## config.mk

```make
export PLATFORM = ihp-sg13g2
export DESIGN_NAME = pes_elevator_scheduler
export DESIGN_NICKNAME = d
export VERILOG_FILES = /design/src/rtl/pes_elevator_pkg.sv /design/src/rtl/pes_elevator_scan_pick.sv /design/src/rtl/pes_elevator_scheduler.sv
export SDC_FILE = /design/constraint.sdc
export NUM_CORES = 1
export LEC_CHECK = 0
export ABC_AREA = 1
export ABC_CLOCK_PERIOD_IN_PS = 1670
export BUFFER_PORTS_ARGS = -buffer_cell sg13g2_buf_4
export CELL_PAD_IN_SITES_DETAIL_PLACEMENT = 1
export CELL_PAD_IN_SITES_GLOBAL_PLACEMENT = 2
export CORE_UTILIZATION = 31
export DETAILED_ROUTE_END_ITERATION = 7
export PLACE_DENSITY = 0.8
export SYNTH_ARGS = -nofsm -noshare
export SYNTH_HDL_FRONTEND = slang
export SYNTH_HIERARCHICAL = 1
export SYNTH_SLANG_ARGS = --single-unit
```

## constraint.sdc

```tcl
create_clock -name clk -period 1.67 [get_ports clk]
set_input_delay 0.334 -clock clk [delete_from_list [all_inputs] [get_ports clk]]
set_output_delay 0.334 -clock clk [all_outputs]
set_load 0.02 [all_outputs]
```

## src/rtl/pes_elevator_pkg.sv

```systemverilog
// rtl/pes_elevator_pkg.sv - shared types and one-hot helpers for the elevator call scheduler
package pes_elevator_pkg;

  localparam int NFLOORS_DEF = 8;
  // Helpers work on a fixed 32-bit container; callers zero-extend narrower vectors.
  localparam int VEC_W = 32;

  typedef enum logic [1:0] {
    ST_IDLE   = 2'd0,
    ST_RUN    = 2'd1,
    ST_RETIRE = 2'd2
  } state_e;

  function automatic logic onehot_ok(input logic [VEC_W-1:0] v);
    return (v != '0) && ((v & (v - 32'd1)) == '0);
  endfunction

  function automatic logic [4:0] oh_to_idx(input logic [VEC_W-1:0] v);
    logic [4:0] idx;
    idx = '0;
    for (int i = 0; i < VEC_W; i++) begin
      if (v[i]) idx = 5'(i);
    end
    return idx;
  endfunction

  function automatic logic [VEC_W-1:0] idx_to_oh(input logic [4:0] idx);
    return 32'd1 << idx;
  endfunction

endpackage

```

## src/rtl/pes_elevator_scan_pick.sv

```systemverilog
// rtl/pes_elevator_scan_pick.sv - combinational SCAN picker: next target floor and travel direction
module pes_elevator_scan_pick
  import pes_elevator_pkg::*;
#(
  parameter int NFLOORS = NFLOORS_DEF,
  parameter int IW      = 3
) (
  input  logic [NFLOORS-1:0] pending,
  input  logic [IW-1:0]      cur_idx,
  input  logic               dir_up,
  output logic [NFLOORS-1:0] pick_oh,
  output logic               new_dir_up,
  output logic               any
);

  logic          up_found;
  logic          dn_found;
  logic          here_hit;
  logic [IW-1:0] up_idx;
  logic [IW-1:0] dn_idx;
  logic [IW-1:0] pick_idx;

  always_comb begin
    up_found = 1'b0;
    dn_found = 1'b0;
    up_idx   = '0;
    dn_idx   = '0;
    // Descending scan leaves the lowest index above cur; ascending leaves the highest below.
    for (int i = NFLOORS - 1; i >= 0; i--) begin
      if (pending[i] && (i > int'(cur_idx))) begin
        up_found = 1'b1;
        up_idx   = IW'(i);
      end
    end
    for (int i = 0; i < NFLOORS; i++) begin
      if (pending[i] && (i < int'(cur_idx))) begin
        dn_found = 1'b1;
        dn_idx   = IW'(i);
      end
    end

    here_hit = (int'(cur_idx) < NFLOORS) ? pending[cur_idx] : 1'b0;
    any      = |pending;

    pick_idx   = cur_idx;
    new_dir_up = dir_up;
    if (here_hit) begin
      pick_idx = cur_idx;
    end else if (dir_up) begin
      if (up_found) begin
        pick_idx = up_idx;
      end else begin
        pick_idx   = dn_idx;
        new_dir_up = 1'b0;
      end
    end else begin
      if (dn_found) begin
        pick_idx = dn_idx;
      end else begin
        pick_idx   = up_idx;
        new_dir_up = 1'b1;
      end
    end

    pick_oh = '0;
    if (any) pick_oh[pick_idx] = 1'b1;
  end

endmodule

```

## src/rtl/pes_elevator_scheduler.sv

```systemverilog
// rtl/pes_elevator_scheduler.sv - SCAN call scheduler driving the elevator core with a one-hot target
module pes_elevator_scheduler
  import pes_elevator_pkg::*;
#(
  parameter int NFLOORS     = NFLOORS_DEF,
  parameter int TIMEOUT_CYC = 255
) (
  input  logic               clk,
  input  logic               reset,
  input  logic [NFLOORS-1:0] call_req,
  input  logic [NFLOORS-1:0] cur_floor,
  input  logic               done,
  input  logic               hold,
  output logic [NFLOORS-1:0] target_floor,
  output logic               target_valid,
  output logic               dir_up,
  output logic [NFLOORS-1:0] pending,
  output logic               busy,
  output logic               err,
  output logic               timeout
);

  localparam int IW = (NFLOORS > 1) ? $clog2(NFLOORS) : 1;
  localparam int WW = $clog2(TIMEOUT_CYC + 1);

  state_e             state_q, state_d;
  logic [NFLOORS-1:0] pending_q, pending_d;
  logic [NFLOORS-1:0] target_q, target_d;
  logic               valid_q, valid_d;
  logic               dir_up_q, dir_up_d;
  logic               err_q, err_d;
  logic               timeout_q, timeout_d;
  logic [WW-1:0]      wdog_q, wdog_d;

  logic               cur_ok;
  logic [IW-1:0]      cur_idx;
  logic [NFLOORS-1:0] pick_oh;
  logic               pick_dir_up;
  logic               pick_any;
  logic [NFLOORS-1:0] clr;

  assign cur_ok  = onehot_ok(VEC_W'(cur_floor));
  assign cur_idx = IW'(oh_to_idx(VEC_W'(cur_floor)));

  pes_elevator_scan_pick #(
    .NFLOORS (NFLOORS),
    .IW      (IW)
  ) u_pick (
    .pending    (pending_q),
    .cur_idx    (cur_idx),
    .dir_up     (dir_up_q),
    .pick_oh    (pick_oh),
    .new_dir_up (pick_dir_up),
    .any        (pick_any)
  );

  always_comb begin
    state_d   = state_q;
    target_d  = target_q;
    valid_d   = valid_q;
    dir_up_d  = dir_up_q;
    timeout_d = 1'b0;
    wdog_d    = wdog_q;
    err_d     = ~cur_ok;
    // Clear applied after the OR so a call on the floor just served is absorbed.
    clr       = (state_q == ST_RETIRE) ? target_q : '0;
    pending_d = (pending_q | call_req) & ~clr;

    case (state_q)
      ST_IDLE: begin
        if (pick_any && !hold && !err_q && cur_ok) begin
          target_d = pick_oh;
          valid_d  = 1'b1;
          dir_up_d = pick_dir_up;
          wdog_d   = '0;
          state_d  = ST_RUN;
        end
      end
      ST_RUN: begin
        if (done) begin
          wdog_d  = '0;
          state_d = ST_RETIRE;
        end else if (wdog_q == WW'(TIMEOUT_CYC - 1)) begin
          timeout_d = 1'b1;
          valid_d   = 1'b0;
          target_d  = '0;
          wdog_d    = '0;
          state_d   = ST_IDLE;
        end else begin
          wdog_d = wdog_q + 1'b1;
        end
      end
      ST_RETIRE: begin
        valid_d  = 1'b0;
        target_d = '0;
        state_d  = ST_IDLE;
      end
      default: begin
        valid_d  = 1'b0;
        target_d = '0;
        state_d  = ST_IDLE;
      end
    endcase
  end

  always_ff @(posedge clk or negedge reset) begin
    if (!reset) begin
      state_q   <= ST_IDLE;
      pending_q <= '0;
      target_q  <= '0;
      valid_q   <= 1'b0;
      dir_up_q  <= 1'b1;
      err_q     <= 1'b0;
      timeout_q <= 1'b0;
      wdog_q    <= '0;
    end else begin
      state_q   <= state_d;
      pending_q <= pending_d;
      target_q  <= target_d;
      valid_q   <= valid_d;
      dir_up_q  <= dir_up_d;
      err_q     <= err_d;
      timeout_q <= timeout_d;
      wdog_q    <= wdog_d;
    end
  end

  assign target_floor = target_q;
  assign target_valid = valid_q;
  assign dir_up       = dir_up_q;
  assign pending      = pending_q;
  assign busy         = (state_q != ST_IDLE);
  assign err          = err_q;
  assign timeout      = timeout_q;

endmodule

```

==> impl_metrics.env, run 1 <==
export IMPL_synth_seq_area_share=0.409
export IMPL_io_buffers=40
export IMPL_diodes=0
export IMPL_ios=41
export IMPL_initial_core_util=0.317
export IMPL_hold_path_class="in -> reg"
export IMPL_drc=0
export IMPL_power_frac_comb=0.119
export IMPL_crit_path_end_kind="register"
export IMPL_drtIter0Drc=134
export IMPL_synth_area_per_cell_um2=12.6
export IMPL_grt_pass1_wl_um=14000
export IMPL_clock_path_buffers=2
export IMPL_switching_share=0.186
export IMPL_critPathLaunchType="input pin"
export IMPL_vias_per_cell=5.36
export IMPL_r2r_start="pending[6]"
export IMPL_rows=28
export IMPL_antenna_found_initial=0
export IMPL_syn_area_um2=3590
export IMPL_required_ns=1.78
export IMPL_fin_skew_ns=0.00371
export IMPL_internal_power_mw=1.22
export IMPL_cts_made_buffers=9
export IMPL_via_count=2043
export IMPL_cp_cell_sequence="buf_16 > inv_4 > o21ai_1 > a21oi_1 > o21ai_1 > buf_2 > buf_2 > mux2_2 > a22oi_1 > nand2_2 > buf_1 > nand2_1 > nand2_2 > inv_2 > nor2_1 > nand2_1 > nand2_1"
export IMPL_tightest_slew_ns=0.451
export IMPL_finalWirelength_um=8600
export IMPL_status="completed"
export IMPL_grt_max_degree=9
export IMPL_htree_levels=3
export IMPL_cts_clk_slew_worst_paths_ns=0.04
export IMPL_floorplan_die_area_um2=20300
export IMPL_dp_hpwl_um=6880
export IMPL_p_leak_nw=398
export IMPL_post_route_period_util=0.998
export IMPL_power_switching_mw=0.279
export IMPL_core_area_um2=11300
export IMPL_fanout_violations=0
export IMPL_mostFrequentLayoutCells="nand2_1 (92), buf_4 (50), buf_1 (38)"
export IMPL_wl_per_cell_um=22.6
export IMPL_first_global_vias=2264
export IMPL_final_hold_violation_count=0
export IMPL_syn_to_final_growth_pct=31.6
export IMPL_clockRootBuffer="buf_4"
export IMPL_ff2ff_setup_slack_ns=0.32
export IMPL_r2r_end="target_floor[0]"
export IMPL_irDropWorstVdd_mv=4.72
export IMPL_powerDensity_nw_per_um2=317
export IMPL_endpoint="target_floor[4]"
export IMPL_pre_cts_slack_ns=-0.207
export IMPL_final_common_cell="nand2_1"
export IMPL_clock_power_share=0.254
export IMPL_cpMostUsedCell="nand2_1"
export IMPL_fmax_mhz=600
export IMPL_rsz0062_at_grt="true"
export IMPL_clk_latency_ns=0.22
export IMPL_yosysWarnings=4
export IMPL_num_fill_cells=872
export IMPL_syn_num_nets=306
export IMPL_drtAntennaViolNets=0
export IMPL_slew_headroom=0.820
export IMPL_maxCapViolations=0
export IMPL_layout_drive_gt1_share=0.304
export IMPL_seqPwrFrac=0.627
export IMPL_cts_sinks=30
export IMPL_die_height_um=143
export IMPL_synthDistinctLibCells=24
export IMPL_setup_viol=0
export IMPL_worstSetupStartpoint="cur_floor[1]"
export IMPL_setup_ws_ns=0.00413
export IMPL_min_from="done"
export IMPL_nets=401
export IMPL_stdcell_area_um2=4720
export IMPL_multi_input_area_um2=1960
export IMPL_die_w_um=143
export IMPL_grt_usage=0.0613
export IMPL_arrival_ns=1.77
export IMPL_netlist_instances=286
export IMPL_place_gp_congestion=0.474
export IMPL_path_class="in -> reg"
export IMPL_placed_area_um2=4480
export IMPL_regArea_um2=1470
export IMPL_path_max_fanout=6
export IMPL_slowest_stage="mux2_2"
export IMPL_reg2reg_depth=13
export IMPL_cts_tree="built"
export IMPL_slew_violations=0
export IMPL_overflow=0
export IMPL_ys_ff_latch=30
export IMPL_firstDrtPassIters=6
export IMPL_min_period_ns=1.67
export IMPL_max_stage_delay_ns=0.17
export IMPL_taps=0
[worst max-delay path, delay by kind of cell]
kind	cells	cell delay, ns
AND/OR/NAND/NOR	6	0.44
AO/OA/AOI/OAI	4	0.38
buffers and inverters	6	0.44
multiplexers	1	0.17
[sequential cells by signal, indices dropped and copies added, names as in the netlist]
| name | flops |
|---|---|
| target_floor | 8 |
| dir_up | 1 |
| pending | 8 |
| target_valid | 1 |
| state_q | 2 |
| wdog_q | 8 |
| err | 1 |
| timeout | 1 |
[area by class of cell]
cell class	instances	area share
Multi-Input combinational cell	224	0.415
Timing Repair Buffer	85	0.204
Clock buffer	9	0.0276
Sequential cell	30	0.311
Inverter	31	0.0403
Clock inverter	2	0.00230
[timing repair]
item	4_1_cts	5_1_grt
endpoints found under the setup margin	0	9
hold endpoints to repair	0	0
setup buffers	0	4
hold buffers	0	0
gates resized for setup	0	16
[synth_stat cells]
master | instances | share of area
nand2_1 | 99 | 0.20
nor2_1 | 34 | 0.069
dfrbpq_1 | 30 | 0.41
inv_1 | 25 | 0.038
nand2_2 | 21 | 0.064
a21oi_1 | 15 | 0.038
o21ai_1 | 12 | 0.030
nand3_1 | 11 | 0.028
nor2_2 | 9 | 0.027
inv_2 | 5 | 0.010
nand2b_1 | 5 | 0.013
nor3_1 | 4 | 0.010
a21oi_2 | 2 | 0.0081
nand3b_1 | 2 | 0.0071
nor2b_1 | 2 | 0.0051
nor4_1 | 2 | 0.0061
a22oi_1 | 1 | 0.0030
and2_1 | 1 | 0.0025
buf_16 | 1 | 0.013
inv_4 | 1 | 0.0030
mux2_2 | 1 | 0.0056
nand2b_2 | 1 | 0.0040
nand4_1 | 1 | 0.0030
xor2_1 | 1 | 0.0040
[per-layer routing]
layer	vias up	routed length (µm)	GRT usage
Metal1	1109	-	-
Metal2	920	4730	0.153
Metal3	12	3830	0.0980
Metal4	2	35	0
Metal5	-	7	0
[stage by stage]
| stage | TNS (ns) | hold WS, ns | cells | util | total power, mW |
|---|---|---|---|---|---|
| 2_1_floorplan | -0.294 | 0.266 | 286 | - | 1.04 |
| 3_3_place_gp | -1.44 | 0.277 | 367 | 0.395 | 1.11 |
| 3_5_place_dp | -1.64 | 0.280 | 367 | 0.395 | 1.11 |
| 4_1_cts | 0 | 0.270 | 378 | 0.408 | 1.49 |
| 5_1_grt | -0.944 | 0.268 | 381 | 0.417 | 1.56 |
| 6_report | 0 | 0.281 | 381 | 0.417 | 1.50 |
[how the worst min path moves through the flow]
stage	slack, ns	to	cells past startpoint
6_report	0.28	state_q[1]	3
5_1_grt	0.27	state_q[1]	3
4_1_cts	0.27	state_q[1]	3
3_5_place_dp	0.28	pending[0]	1
3_3_place_gp	0.28	wdog_q[7]	2
2_1_floorplan	0.27	wdog_q[7]	2
[power groups by stage]
stage	clock network (mW)	logic (mW)	registers, mW
6_report	0.381	0.178	0.939
4_1_cts	0.388	0.166	0.939
2_1_floorplan	0	0.0875	0.950
3_3_place_gp	0	0.162	0.950
5_1_grt	0.425	0.197	0.938
3_5_place_dp	0	0.164	0.950
[kinds of logic after synthesis]
kind of cell,after synthesis,share of synthesized area
DFF,30,0.409
xor gates and xnor gates,1,0.00404
muxes,1,0.00556
AOI/OAI and AO/OA,30,0.0793
buffers and inverters,32,0.0637
and+or+nand+nor,192,0.438
Power figures use the tool's default switching activity.
==> run 2: changes to the inputs <==
- CORE_MARGIN: unset -> 20
==> impl_metrics.env, run 2 (synthesized netlist as in run 1, its figures left out) <==
export IMPL_cts_clk_slew_worst_paths_ns=0.04
export IMPL_maxCapViolations=0
export IMPL_clock_power_share=0.252
export IMPL_fmax_mhz=604
export IMPL_ios=41
export IMPL_rows=27
export IMPL_ff2ff_setup_slack_ns=0.28
export IMPL_nets=398
export IMPL_setup_viol=0
export IMPL_taps=0
export IMPL_cts_tree="built"
export IMPL_die_w_um=148
export IMPL_holdPathStages=3
export IMPL_initial_core_util=0.329
export IMPL_hold_end="pending[7]"
export IMPL_via_count=1996
export IMPL_wl_per_cell_um=21.9
export IMPL_path_class="in -> reg"
export IMPL_power_frac_comb=0.120
export IMPL_min_from="call_req[7]"
export IMPL_switching_share=0.184
export IMPL_clk_latency_ns=0.22
export IMPL_io_buffers=40
export IMPL_wl_metal2_um=4520
export IMPL_fanout_violations=0
export IMPL_vias_per_cell=5.28
export IMPL_cts_sinks=30
export IMPL_r2r_end="target_floor[6]"
export IMPL_firstDrtPassIters=4
export IMPL_internal_power_mw=1.22
export IMPL_crit_path_end_kind="register"
export IMPL_place_inst=366
export IMPL_tns_ns=0
export IMPL_drc=0
export IMPL_path_max_fanout=6
export IMPL_finalWirelength_um=8290
export IMPL_grt_max_degree=9
export IMPL_r2r_start="pending[7]"
export IMPL_mostFrequentLayoutCells="nand2_1 (90), buf_4 (50), buf_1 (39)"
export IMPL_grt_usage=0.0540
export IMPL_stdcell_count=378
export IMPL_reg2reg_depth=9
export IMPL_power_switching_mw=0.275
export IMPL_irDropWorstVdd_mv=4.17
export IMPL_num_fill_cells=826
export IMPL_hold_path_class="in -> reg"
export IMPL_final_common_cell="nand2_1"
export IMPL_clockRootBuffer="buf_4"
export IMPL_seqPwrFrac=0.629
export IMPL_antenna_found_initial=0
export IMPL_min_period_ns=1.66
export IMPL_tightest_slew_ns=0.420
export IMPL_layout_drive_gt1_share=0.307
export IMPL_critPathLaunchType="input pin"
export IMPL_clock_path_buffers=2
export IMPL_required_ns=1.77
export IMPL_slew_headroom=0.832
export IMPL_arrival_ns=1.76
export IMPL_cts_made_buffers=9
export IMPL_core_area_um2=10900
export IMPL_syn_to_final_growth_pct=31.3
export IMPL_status="completed"
export IMPL_metal4_length_um=13
export IMPL_htree_levels=3
export IMPL_rsz0062_at_grt="true"
export IMPL_fin_skew_ns=0.00706
export IMPL_drtAntennaViolNets=0
export IMPL_overflow=0
export IMPL_wl_metal3_um=3750
export IMPL_powerDensity_nw_per_um2=317
export IMPL_post_route_period_util=0.992
export IMPL_drtIter0Drc=61
export IMPL_place_gp_congestion=0.492
export IMPL_first_global_vias=2171
export IMPL_dp_hpwl_um=6830
export IMPL_grt_pass1_wl_um=13300
export IMPL_slew_violations=0
export IMPL_die_height_um=148
export IMPL_final_hold_violation_count=0
export IMPL_floorplan_die_area_um2=21800
export IMPL_diodes=0
export IMPL_p_leak_nw=374
## run 2: cell types whose count changed in the layout (fill, tap and decap cells not counted), sizes merged
cell  change
buf       -3
## run 2: worst max-delay path by stage
stage                     slack (ns)         start              end  cells past startpoint
after floorplan                -0.04  cur_floor[1]  target_floor[5]                     14
final                           0.01  cur_floor[1]  target_floor[6]                     19
after global routing           -0.11  cur_floor[1]  target_floor[6]                     19
after CTS                       0.04  cur_floor[1]  target_floor[6]                     20
after global placement         -0.23  cur_floor[1]  target_floor[0]                     19
after detailed placement       -0.24  cur_floor[1]  target_floor[6]                     19
## run 2: timing repair
| item | 4_1_cts | 5_1_grt |
|---|---|---|
| setup buffers | 1 | 0 |
| setup endpoints to repair | 2 | 8 |
| pin swaps | 1 | 24 |
| hold buffers | 0 | 0 |
| resized for setup | 0 | 20 |
## run 2: cell type report
class,instances,area [µm²],area share
clock buffer,9,131,0.0277
clock inverter,2,10.9,0.00231
inverter,31,194,0.0412
multi-input combinational,224,1980,0.419
sequential,30,1470,0.312
timing repair buffer,82,933,0.198
## run 2: per-layer routing
metal / up-vias / global-route usage / share of wire
Metal1: 1102 / - / -
Metal2: 888 / 0.136 / 0.55
Metal3: 6 / 0.0865 / 0.45
Metal4: 0 / 0 / 0.0016
Metal5: - / 0 / 0
## run 2: metrics by stage
step | utilization | setup WS (ns) | instance area, µm² | power (mW) | hold slack (ns)
finish | 0.431 | 0.0134 | 4710 | 1.49 | 0.282
global route | 0.431 | -0.107 | 4710 | 1.55 | 0.264
CTS | 0.423 | 0.0356 | 4620 | 1.49 | 0.269
detailed placement | 0.408 | -0.240 | 4460 | 1.11 | 0.287
global placement | 0.408 | -0.228 | 4460 | 1.11 | 0.277
floorplan | - | -0.0400 | 3620 | 1.04 | 0.266
## run 2: critical path: stages
cell and delay, ns:
buf_16 0.05, inv_4 0.02, o21ai_1 0.08, a21oi_1 0.08, o21ai_1 0.09, buf_2 0.14
nand3_1 0.10, buf_4 0.10, nand2_2 0.03, nand2_2 0.06, nor2_2 0.11, nand2_2 0.08
nand2_2 0.05, a21oi_2 0.07, a21oi_2 0.12, nand2_2 0.09, nor2_2 0.07, nand2_2 0.05
nand2_2 0.03
## run 2: power by group through the flow
stage	Combinational [mW]	Sequential [mW]	Clock, mW
finish	0.179	0.939	0.376
global route	0.198	0.938	0.413
CTS	0.165	0.939	0.388
detailed placement	0.162	0.950	0
global placement	0.159	0.950	0
floorplan	0.0875	0.950	0
==> run 3: changes to the inputs <==
- ABC_CLOCK_PERIOD_IN_PS: 1670 -> 1970
- CORE_UTILIZATION: 31 -> 36
- PLACE_DENSITY: 0.8 -> 0.88
- clock period: 1.67 -> 1.97 ns (I/O delays scaled with it)
==> impl_metrics.env, run 3 (synthesized netlist as in run 1, its figures left out) <==
export IMPL_drtIter0Drc=76
export IMPL_fanout_violations=0
export IMPL_floorplan_die_area_um2=19600
export IMPL_die_w_um=140
export IMPL_max_stage_delay_ns=0.13
export IMPL_power_switching_mw=0.218
export IMPL_required_ns=2.08
export IMPL_rows=25
export IMPL_overflow=0
export IMPL_utilization=0.465
export IMPL_grt_usage=0.0581
export IMPL_irDropWorstVdd_mv=5.10
export IMPL_reg2reg_depth=14
export IMPL_seqPwrFrac=0.646
export IMPL_cp_cell_sequence="buf_4 > inv_1 > o21ai_1 > a21oi_1 > o21ai_1 > buf_2 > inv_2 > a21oi_1 > o21ai_1 > o21ai_1 > nand2_1 > nand2_1 > inv_1 > nor2_1 > a21oi_2 > inv_2 > nand2_2 > nor2_1 > nand2_1 > nand2_1"
export IMPL_drtAntennaViolNets=0
export IMPL_ff2ff_setup_slack_ns=0.58
export IMPL_grt_pass1_wl_um=12700
export IMPL_status="completed"
export IMPL_fin_skew_ns=0.00306
export IMPL_place_gp_congestion=0.491
export IMPL_drc=0
export IMPL_setup_viol=0
export IMPL_vias_per_cell=5.53
export IMPL_cts_setup_buffers=0
export IMPL_taps=0
export IMPL_fmax_mhz=565
export IMPL_initial_core_util=0.382
export IMPL_clk_latency_ns=0.22
export IMPL_wl_per_cell_um=22.7
export IMPL_dp_hpwl_um=6500
export IMPL_cts_made_buffers=9
export IMPL_die_height_um=140
export IMPL_stdcell_count=349
export IMPL_hold_path_class="reg -> reg"
export IMPL_arrival_ns=1.88
export IMPL_post_route_period_util=0.898
export IMPL_p_leak_nw=296
export IMPL_nets=369
export IMPL_ctsHoldBuffers=0
export IMPL_diodes=0
export IMPL_final_hold_violation_count=0
export IMPL_clock_path_buffers=2
export IMPL_finalWirelength_um=7920
export IMPL_critPathLaunchType="input pin"
export IMPL_layout_drive_gt1_share=0.261
export IMPL_clock_power_share=0.256
export IMPL_path_max_fanout=7
export IMPL_clockRootBuffer="buf_4"
export IMPL_via_count=1930
export IMPL_path_class="in -> reg"
export IMPL_antenna_found_initial=0
export IMPL_wl_metal2_um=4360
export IMPL_powerDensity_nw_per_um2=283
export IMPL_slew_violations=0
export IMPL_mostFrequentLayoutCells="nand2_1 (99), buf_4 (49), nor2_1 (34)"
export IMPL_htree_levels=3
export IMPL_syn_to_final_growth_pct=21.6
export IMPL_metal4_length_um=27
export IMPL_tns_ns=0
export IMPL_placed_area_um2=4220
export IMPL_internal_power_mw=1.02
export IMPL_wl_metal3_um=3530
export IMPL_first_global_vias=2064
export IMPL_min_period_ns=1.77
export IMPL_cts_sinks=30
export IMPL_stdcell_area_um2=4370
export IMPL_slew_headroom=0.818
export IMPL_cts_clk_slew_worst_paths_ns=0.04
export IMPL_place_inst=338
export IMPL_crit_path_end_kind="register"
export IMPL_switching_share=0.177
export IMPL_holdPathStages=2
export IMPL_core_area_um2=9390
export IMPL_slowest_stage="buf_2"
export IMPL_ios=41
export IMPL_maxCapViolations=0
export IMPL_tightest_slew_ns=0.457
export IMPL_cts_resized=0
export IMPL_firstDrtPassIters=4
export IMPL_io_buffers=40
export IMPL_final_common_cell="nand2_1"
export IMPL_power_frac_comb=0.099
export IMPL_num_fill_cells=728
export IMPL_cts_tree="built"
export IMPL_rsz0062_at_grt="false"
export IMPL_grt_max_degree=9
[run 3: cell count changes in the layout (fill, tap and decap cells not counted), sizes merged]
cell	change
buf	-29
[run 3: worst max-delay path, delay by kind of cell]
family                 cells  cell delay, ns
AND/OR/NAND/NOR            7            0.54
AO/OA/AOI/OAI              7            0.53
buffers and inverters      6            0.42
[run 3: power by group through the flow]
| stage | Combinational [mW] | Sequential, mW | Clock, mW |
|---|---|---|---|
| floorplan | 0.0714 | 0.806 | 0 |
| global placement | 0.120 | 0.805 | 0 |
| global route | 0.135 | 0.795 | 0.353 |
| CTS | 0.123 | 0.796 | 0.324 |
| detailed placement | 0.122 | 0.805 | 0 |
| finish | 0.122 | 0.797 | 0.315 |
[run 3: final cells by class]
cell class / count / area [µm²] / area share
Sequential cell: 30 / 1470 / 0.337
Clock inverter: 2 / 10.9 / 0.00249
Timing Repair Buffer: 53 / 679 / 0.155
Inverter: 31 / 183 / 0.0420
Clock buffer: 9 / 131 / 0.0299
Multi-Input combinational cell: 224 / 1890 / 0.433
[run 3: path summary, 6_finish.rpt]
check,from,to
setup / recovery,cur_floor[1],target_floor[5]
min in group asynchronous,reset,target_floor[3]
hold reg to reg,wdog_q[2],wdog_q[2]
hold / removal,wdog_q[2],wdog_q[2]
max in group asynchronous,reset,dir_up
setup reg to reg,pending[6],target_floor[5]
[run 3: stage by stage]
stage	power, mW	hold slack [ns]	setup slack, ns
finish	1.23	0.288	0.200
global route	1.28	0.308	0.0436
detailed placement	0.927	0.283	-0.0174
global placement	0.925	0.278	0.0215
CTS	1.24	0.294	0.213
floorplan	0.877	0.266	0.169
[run 3: layer usage]
layer	global-route usage	part of all wire
Metal5	0	0
Metal4	0	0.0034
Metal3	0.0923	0.45
Metal2	0.147	0.55
